**config.mk**
```make
export PLATFORM = ihp-sg13g2
export DESIGN_NAME = mem_access_unit
export DESIGN_NICKNAME = d
export VERILOG_FILES = /design/src/rtl/mem_pkg.sv /design/src/rtl/mem_addr_check.sv /design/src/rtl/mem_access_unit.sv
export SDC_FILE = /design/constraint.sdc
export NUM_CORES = 1
export LEC_CHECK = 0
export BUFFER_PORTS_ARGS = -buffer_cell sg13g2_buf_4
export CAP_MARGIN = 15
export CELL_PAD_IN_SITES_DETAIL_PLACEMENT = 2
export CELL_PAD_IN_SITES_GLOBAL_PLACEMENT = 2
export CORE_UTILIZATION = 36
export DETAILED_ROUTE_END_ITERATION = 12
export HOLD_SLACK_MARGIN = 0.02
export PLACE_DENSITY_LB_ADDON = 0.2
export RECOVER_POWER = 100
export SLEW_MARGIN = 20
export SYNTH_ARGS = -nofsm -noshare
export SYNTH_HDL_FRONTEND = slang
export SYNTH_SLANG_ARGS = --single-unit
export TNS_END_PERCENT = 50
```
**constraint.sdc**
```tcl
create_clock -name clk -period 1.7 [get_ports clk]
set_input_delay 0.085 -clock clk [delete_from_list [all_inputs] [get_ports clk]]
set_output_delay 0.085 -clock clk [all_outputs]
set_load 0.03 [all_outputs]
```
**src/rtl/mem_pkg.sv**
```systemverilog
`default_nettype none
// ============================================================================
// Module   : mem_pkg
// Brief    : Shared types and constants for the memory-stage access sequencer.
// Revision : 1.0 - initial release
// ============================================================================
package mem_pkg;

    localparam int ADDR_W_DEF = 32;
    localparam int DATA_W_DEF = 16;

    // Access size as carried by req_double
    localparam logic SZ_WORD  = 1'b0;
    localparam logic SZ_DWORD = 1'b1;

    typedef enum logic [0:0] {
        ST_IDLE   = 1'b0,
        ST_SECOND = 1'b1
    } mau_state_t;

endpackage : mem_pkg
`default_nettype wire

```
**src/rtl/mem_addr_check.sv**
```systemverilog
`default_nettype none
// ============================================================================
// Module   : mem_addr_check
// Brief    : Combinational word-address range check (addr < DEPTH).
// Revision : 1.0 - initial release
// ============================================================================
module mem_addr_check #(
    parameter int ADDR_W = 32,
    parameter int DEPTH  = 32
) (
    input  logic [ADDR_W-1:0] addr,
    output logic              in_range
);

    // One extra bit so a DEPTH equal to 2^ADDR_W still compares correctly
    localparam logic [ADDR_W:0] c_limit = (ADDR_W+1)'(DEPTH);

    assign in_range = ({1'b0, addr} < c_limit);

endmodule : mem_addr_check
`default_nettype wire

```
**src/rtl/mem_access_unit.sv**
```systemverilog
`default_nettype none
// ============================================================================
// Module   : mem_access_unit
// Brief    : Memory-stage sequencer; splits 32-bit accesses into two 16-bit
//            memory cycles and returns assembled load data to MEM/WB.
// Revision : 1.0 - initial release
// ============================================================================
module mem_access_unit
    import mem_pkg::*;
#(
    parameter int ADDR_W = ADDR_W_DEF,
    parameter int DATA_W = DATA_W_DEF,
    parameter int DEPTH  = 32
) (
    input  logic                  clk,
    input  logic                  rst,
    input  logic                  req_valid,
    input  logic                  req_write,
    input  logic                  req_double,
    input  logic [ADDR_W-1:0]     req_addr,
    input  logic [2*DATA_W-1:0]   req_wdata,
    output logic                  mem_rd,
    output logic                  mem_wr,
    output logic [ADDR_W-1:0]     mem_addr,
    output logic [DATA_W-1:0]     mem_wdata,
    input  logic [DATA_W-1:0]     mem_rdata,
    output logic                  stall,
    output logic                  resp_valid,
    output logic [2*DATA_W-1:0]   resp_rdata,
    output logic                  resp_err
);

    mau_state_t          r_state;
    mau_state_t          w_state_next;

    logic [ADDR_W-1:0]   r_addr2;
    logic                r_write;
    logic [DATA_W-1:0]   r_lo_wdata;
    logic [DATA_W-1:0]   r_hi_rdata;
    logic                r_err;

    logic                w_ok_live;
    logic                w_ok_lat;
    logic                w_accept;
    logic                w_is_dword;
    logic [DATA_W-1:0]   w_rword_live;
    logic [DATA_W-1:0]   w_rword_lat;

    mem_addr_check #(
        .ADDR_W (ADDR_W),
        .DEPTH  (DEPTH)
    ) u_chk_live (
        .addr     (req_addr),
        .in_range (w_ok_live)
    );

    mem_addr_check #(
        .ADDR_W (ADDR_W),
        .DEPTH  (DEPTH)
    ) u_chk_lat (
        .addr     (r_addr2),
        .in_range (w_ok_lat)
    );

    assign w_is_dword = (req_double == SZ_DWORD);

    // Out-of-range words read back as zero regardless of what the bus returns
    assign w_rword_live = w_ok_live ? mem_rdata : '0;
    assign w_rword_lat  = w_ok_lat  ? mem_rdata : '0;

    always_ff @(posedge clk or negedge rst) begin
        if (!rst) begin
            r_state <= ST_IDLE;
        end else begin
            r_state <= w_state_next;
        end
    end

    always_comb begin
        w_state_next = r_state;
        w_accept     = 1'b0;
        mem_rd       = 1'b0;
        mem_wr       = 1'b0;
        mem_addr     = '0;
        mem_wdata    = '0;
        stall        = 1'b0;
        if (rst) begin
            case (r_state)
                ST_IDLE: begin
                    if (req_valid) begin
                        w_accept  = 1'b1;
                        mem_addr  = req_addr;
                        mem_rd    = !req_write && w_ok_live;
                        mem_wr    = req_write && w_ok_live;
                        mem_wdata = w_is_dword ? req_wdata[2*DATA_W-1:DATA_W]
                                               : req_wdata[DATA_W-1:0];
                        if (w_is_dword) begin
                            stall        = 1'b1;
                            w_state_next = ST_SECOND;
                        end
                    end
                end
                ST_SECOND: begin
                    mem_addr     = r_addr2;
                    mem_wdata    = r_lo_wdata;
                    mem_rd       = !r_write && w_ok_lat;
                    mem_wr       = r_write && w_ok_lat;
                    w_state_next = ST_IDLE;
                end
                default: w_state_next = ST_IDLE;
            endcase
        end
    end

    always_ff @(posedge clk or negedge rst) begin
        if (!rst) begin
            r_addr2    <= '0;
            r_write    <= 1'b0;
            r_lo_wdata <= '0;
            r_hi_rdata <= '0;
            r_err      <= 1'b0;
            resp_valid <= 1'b0;
            resp_rdata <= '0;
            resp_err   <= 1'b0;
        end else begin
            resp_valid <= 1'b0;
            resp_err   <= 1'b0;
            if (w_accept) begin
                if (w_is_dword) begin
                    r_addr2    <= req_addr + ADDR_W'(1);
                    r_write    <= req_write;
                    r_lo_wdata <= req_wdata[DATA_W-1:0];
                    r_hi_rdata <= w_rword_live;
                    r_err      <= !w_ok_live;
                end else begin
                    resp_err <= !w_ok_live;
                    if (!req_write) begin
                        resp_valid <= 1'b1;
                        resp_rdata <= {{DATA_W{1'b0}}, w_rword_live};
                    end
                end
            end else if (r_state == ST_SECOND) begin
                resp_err <= r_err || !w_ok_lat;
                if (!r_write) begin
                    resp_valid <= 1'b1;
                    resp_rdata <= {r_hi_rdata, w_rword_lat};
                end
            end
        end
    end

endmodule : mem_access_unit
`default_nettype wire

```
==> out/qor.txt, run 1 <==
outcome -> complete, but fails checks
failing checks -> max-fanout violations
RSZ-0062 raised after global routing -> no
Crit Path Class -> reg2out
cells taking the most area after synthesis -> dfrbpq_1 50%, o21ai_1 7.6%, nand2_1 4.5%, nand3_1 4.1%, inv_1 4.0%
CTS tree -> done
PwrDens -> 499 nW/um^2
port bufs -> 169
CTS H-tree depth -> 4
Synth area leader -> dfrbpq_1
GRT Overall Usage -> 10.0%
total global routing overflow -> 0
CP Capture Type -> output pin
Nets -> 957
share of post-route cells with drive strength above 1 -> 14.5%
Via density -> 6.00
sequential area share after synthesis -> 50.4%
Metal3 wire length -> 12.3 mm
CP max stage cell -> buf_1
cell count after synthesis -> 619
Layout area overhead -> 35.9%
area of placed instances -> 12300 um^2
Final Max Tran Viols -> 0
max-fanout violation count -> 1
Period minus WS final -> 1.59 ns
Core Footprint -> 26800 um^2
Synth Register Bits -> 101
TNS Setup -> 0 ns
tap cells -> 0
first-pass GRT wire length -> 45.2 mm
drt pass-1 iters -> 4
hold-critical path depth -> 3
Peak VDD IR -> 0.00658 V
Slew HR -> 86.2%
antenna diode count -> 0
fillers -> 1691
worst skew pair latency -> 0.30 ns
hpwl dp -> 23.2 mm
fin crit share -> 93.8%
# clock sinks -> 101
drt drc -> 0
maximum clock rate -> 627 MHz
cell area after synthesis -> 9820 um^2
chip height -> 200 um
Post-CTS Repair Setup Buffers -> 0
Vias -> 5290
Crit path arrival time -> 1.51 ns
CTS Buf Count -> 17
utilization after layout -> 49.9%
critical path peak fanout -> 8
die span in x -> 200 um
CTS Buffer Depth -> 2
CP Buf/Inv Count -> 4
Final Instance Count excl. Fillers -> 881
Ys Warns -> 1
Worst-path clk slew -> 0.03 ns
top-area cell type share of the netlist area -> 50.4%
FP Rows -> 43
# IOs -> 170
Wirelength per Cell -> 33.9 um
Metal4 wire len -> 426 um
ANT nets after route -> 0
LEAKAGE -> 0.912 uW
vias in the first global route -> 5817
max cap viols -> 0
clock root cell -> buf_8
Synth Net Count -> 704
Setup crit start kind -> register
post-synth cell types -> 30
cell area after layout -> 13400 um^2
Final Hold Vio Count -> 0
Most common cell on crit path -> buf_1
pin count of the biggest net entering global routing -> 17
# setup viols final -> 0
Die ar. -> 40100 um^2
Final GP Congestion -> 0.533
worst slew pin tran -> 0.345 ns
Starting Density -> 36.7%
slowest stage delay, CP -> 0.23 ns
Req. time, crit path -> 1.62 ns
Hold WC Path Type -> in2reg
WL Metal2 -> 17.2 mm
crit-path cells -> nor2b_1 > and2_2 > buf_1 > buf_1 > a22oi_1 > inv_1 > buf_4
dpl cells -> 808
Synth Flop Type -> dfrbpq_1
WHS -> 0.0376 ns
Levels on crit path -> 7
Final Skew -> 0.00900 ns
initial antenna violation count -> 0
syn_area_per_cell -> 15.9 um^2
Post-Route WL -> 29.9 mm
drt first-iter violations -> 293
Worst Reg-to-Reg Cells -> 6
Top delay family on crit path -> buffers and inverters
==> cell usage in the layout, fill, tap and decap left out, types with 20 or more instances in the layout <==
master	count
and2_1	20
inv_1	83
buf_1	134
buf_4	94
nand2_1	61
o21ai_1	82
a22oi_1	33
dlygate4sd3_1	45
dfrbpq_1	101
nand3_1	44
==> synth_stat cells (5+ instances only) <==
master	n
a21o_1	17
mux2_1	17
nand4_1	6
o21ai_1	82
a21oi_1	16
a22oi_1	33
nor2_1	5
nor4_1	14
nor2b_1	19
buf_2	18
nor3_1	13
nand2_1	61
dfrbpq_1	101
buf_1	27
xnor2_1	19
and2_1	21
inv_1	72
nand3_1	44
xor2_1	12
and3_1	5
==> worst paths after layout <==
| check | slack [ns] | to | from |
|---|---|---|---|
| min in group asynchronous | 0.36 | resp_rdata[6] | rst |
| max in group asynchronous | 0.50 | r_addr2[7] | rst |
| min reg2reg | 0.29 | resp_rdata[21] | r_hi_rdata[5] |
| min | 0.04 | r_addr2[29] | req_addr[29] |
| max reg2reg | 0.16 | resp_rdata[9] | r_addr2[11] |
| max | 0.11 | mem_addr[19] | r_state |
==> state kept, by name, indices dropped and copies added (netlist names) <==
| name | count |
|---|---|
| r_addr2 | 32 |
| resp_rdata | 32 |
| r_hi_rdata | 16 |
| r_lo_wdata | 16 |
| r_err | 1 |
| r_state | 1 |
| r_write | 1 |
| resp_err | 1 |
| resp_valid | 1 |
==> per-layer routing <==
metal | track usage, % | part of all wire (%) | vias to the layer above
Metal2 | 27.0 | 57 | 2529
Metal1 | - | - | 2690
Metal5 | 0 | 0 | -
Metal4 | 0 | 1.4 | 0
Metal3 | 14.4 | 41 | 71
==> cell type report <==
class                      count  area [um^2]  area share, %
sequential                   101         4950           37.1
multi-input combinational    395         4020           30.1
timing repair buffer         285         3180           23.8
clock buffer                  17          749           5.61
inverter                      72          392           2.94
clock inverter                11         59.9          0.448
==> worst register-to-register path, stage delays in order, from the launching register on <==
cell	delay (ns)
dfrbpq_1	0.21
nor4_1	0.23
nand2_1	0.16
or4_1	0.25
a21oi_1	0.21
buf_1	0.22
a21o_1	0.15
==> what timing repair did <==
item | CTS | global route
endpoints found under the hold margin | 61 | 0
gates resized for setup | 2 | 9
hold buffers | 45 | 0
setup endpoints to repair | 7 | 22
==> through the flow <==
step,setup WS [ns],power (uW)
4_1_cts,0.0126,6730
5_1_grt,0.00363,6870
3_5_place_dp,0.196,4490
6_report,0.105,6660
3_3_place_gp,0.273,4450
2_1_floorplan,0.598,4050
==> power by group <==
group	internal [uW]	total, uW	switching (uW)
Clock	1430	2170	740
Sequential	3550	3680	134
Combinational	361	809	448
Total	5340	6660	1320
==> cell families (layout without fill, tap and decap cells) <==
group / count (synthesis) / count (layout) / share of synthesized area, %
multiplexers: 17 / 17 / 3.14
AO/OA/AOI/OAI: 149 / 149 / 15.0
AND/OR/NAND/NOR: 198 / 198 / 18.2
XOR/XNOR: 31 / 31 / 4.58
flip-flops: 101 / 101 / 50.4
buffers and inverters: 123 / 385 / 8.72
Power figures use the tool's default switching activity.
==> run 2: changes to the inputs <==
PLACE_DENSITY_LB_ADDON = 0.1   (was 0.2)
==> run 2 against run 1 <==
Compared with the run above:
- the run still ends with max-fanout violations unresolved
- design area is 0.46% lower
- first-iteration DRC count is 17% lower
- critical endpoint is now mem_rd
- maximum frequency is 1.4% higher
- sequential share of layout area increased by 0.17 points
==> out/qor.txt, run 2 (same netlist as run 1, synthesis figures left out) <==
outcome -> complete, but fails checks
failing checks -> max-fanout violations
Final GP Congestion -> 0.540 (+1.3%)
die span in x -> 200 um (unchanged)
FP Rows -> 43 (unchanged)
r2r setup slk -> 0.13 ns (-0.03 ns)
most common cell after layout, fill and taps aside -> buf_1
Post-Route WL -> 27.2 mm (-9.0%)
initial antenna violation count -> 0 (unchanged)
Final Instance Count excl. Fillers -> 879 (-0.23%)
max cap viols -> 0 (unchanged)
RSZ-0062 raised after global routing -> no
LEAKAGE -> 0.915 uW (+0.36%)
drt pass-1 iters -> 4 (unchanged)
vias in the first global route -> 5846 (+0.50%)
PwrDens -> 497 nW/um^2 (-0.31%)
fin crit share -> 92.5% (-1.3 points)
Final Hold Vio Count -> 0 (unchanged)
final worst slack -> 0.127 ns (+0.0218 ns)
Via density -> 5.82 (-3.1%)
port bufs -> 169 (unchanged)
GRT Overall Usage -> 9.14% (-0.87 points)
drt first-iter violations -> 244 (-17%)
worst skew pair latency -> 0.30 ns (about the same)
hold-critical path depth -> 3 (unchanged)
Setup crit start kind -> primary input
Hold EP -> r_addr2[11]
clock root cell -> buf_8
Worst-path clk slew -> 0.03 ns (about the same)
Vias -> 5117 (-3.3%)
Crit Path Class -> in2out
Starting Density -> 36.7% (unchanged)
Final Max Tran Viols -> 0 (unchanged)
dpl cells -> 811 (+0.37%)
fillers -> 1709 (+1.1%)
Worst Reg-to-Reg Cells -> 6 (unchanged)
Regs by FF count -> r_addr2: 32 flops, resp_rdata: 32 flops
Layout area overhead -> 35.3%
Nets -> 955 (-0.21%)
CTS Buf Count -> 17 (unchanged)
pin count of the biggest net entering global routing -> 17 (unchanged)
Crit path arrival time -> 1.49 ns (-0.02 ns)
Req. time, crit path -> 1.62 ns (about the same)
FF/Latch Area -> 4950 um^2 (unchanged)
CTS H-tree depth -> 4 (unchanged)
max-fanout violation count -> 1 (unchanged)
chip height -> 200 um (unchanged)
Hold Crit Start -> req_addr[11]
# IOs -> 170 (unchanged)
worst slew pin tran -> 0.351 ns (+0.00574 ns)
hpwl dp -> 22.0 mm (-5.2%)
TNS Setup -> 0 ns (unchanged)
CP Capture Type -> output pin
Wirelength per Cell -> 30.9 um (-8.8%)
antenna diode count -> 0 (unchanged)
critical path peak fanout -> 7 (-1)
Final Skew -> 0.00715 ns (-0.00185 ns)
Slew HR -> 86.0% (-0.23 points)
# clock sinks -> 101 (unchanged)
drt drc -> 0 (unchanged)
maximum clock rate -> 636 MHz (+1.4%)
tap cells -> 0 (unchanged)
Hold WC Path Type -> in2reg
total global routing overflow -> 0 (unchanged)
first-pass GRT wire length -> 41.9 mm (-7.2%)
Crit Reg-Reg Endpoint -> resp_rdata[6]
utilization after layout -> 49.7% (-0.23 points)
ANT nets after route -> 0 (unchanged)
CTS Buffer Depth -> 2 (unchanged)
Peak VDD IR -> 0.00819 V (+24%)
Period minus WS final -> 1.57 ns (-0.0218 ns)
share of post-route cells with drive strength above 1 -> 15.2% (+0.72 points)
Worst R2R Start -> r_addr2[12]
Die ar. -> 40100 um^2 (unchanged)
# setup viols final -> 0 (unchanged)
Core Footprint -> 26800 um^2 (unchanged)
commonest non-fill, non-tap cells in the layout -> 129 x buf_1, 101 x dfrbpq_1, 93 x buf_4, 83 x inv_1, 82 x o21ai_1
Multi-input gate area -> 4010 um^2 (-0.27%)
DP Worst Slack -> 0.206 ns (+0.0103 ns)
CTS tree -> done
run 2: changes by cell type in the layout (fill, tap and decap cells not counted):
cell / change
and3_1: +1
nor4_1: +1
and3_2: -1
buf_4: -1
buf_1: -5
dlygate4sd3_1: -5
buf_2: +9
nor4_2: -1
run 2: final cells by class:
cell class | instances | share of cell area [%]
sequential | 101 | 37.2
multi-input combinational | 395 | 30.2
timing repair buffer | 283 | 23.5
clock buffer | 17 | 5.64
inverter | 72 | 2.95
clock inverter | 11 | 0.451
run 2: layer usage:
metal / routed length [um] / GRT usage, % / vias up
Metal1: - / - / 2682
Metal2: 14500 / 22.3 / 2412
Metal3: 12500 / 14.9 / 23
Metal4: 163 / 0.122 / 0
Metal5: 0 / 0 / -
run 2: worst max-delay path, cell delays in order:
cell,delay [ns]
dlygate4sd3_1,0.36
buf_1,0.15
nor4_1,0.19
and3_1,0.17
and3_1,0.24
a22oi_1,0.09
nor2b_1,0.07
buf_2,0.13
run 2: worst max-delay path by stage:
stage	from	slack [ns]	to
after CTS	r_addr2[14]	0.007	mem_rd
after floorplan	req_addr[20]	0.60	mem_rd
after detailed placement	r_state	0.21	resp_rdata[16]
after global routing	r_state	0.02	mem_addr[9]
after global placement	r_state	0.29	resp_rdata[19]
final	req_addr[5]	0.13	mem_rd
run 2: where the power goes:
part / total (uW) / switching (uW) / internal [uW]
sequential: 3670 / 123 / 3550
clock: 2150 / 724 / 1430
combinational: 787 / 428 / 358
total: 6610 / 1280 / 5340
run 2: what timing repair did:
action                                  CTS  global route
resized for setup                         3             4
endpoints found under the setup margin   15            18
setup buffers                             0             0
hold endpoints to repair                 58             0
pin swaps                                 0             0
hold buffers                             40             0
run 2: through the flow:
stage | power [uW] | instance area, um^2 | hold WS, ns
floorplan | 4050 | 9820 | 0.159
global placement | 4440 | 12400 | 0.256
detailed placement | 4480 | 12400 | 0.261
CTS | 6710 | 13800 | 0.0205
global route | 6840 | 13300 | 0.0234
finish | 6610 | 13300 | 0.0274
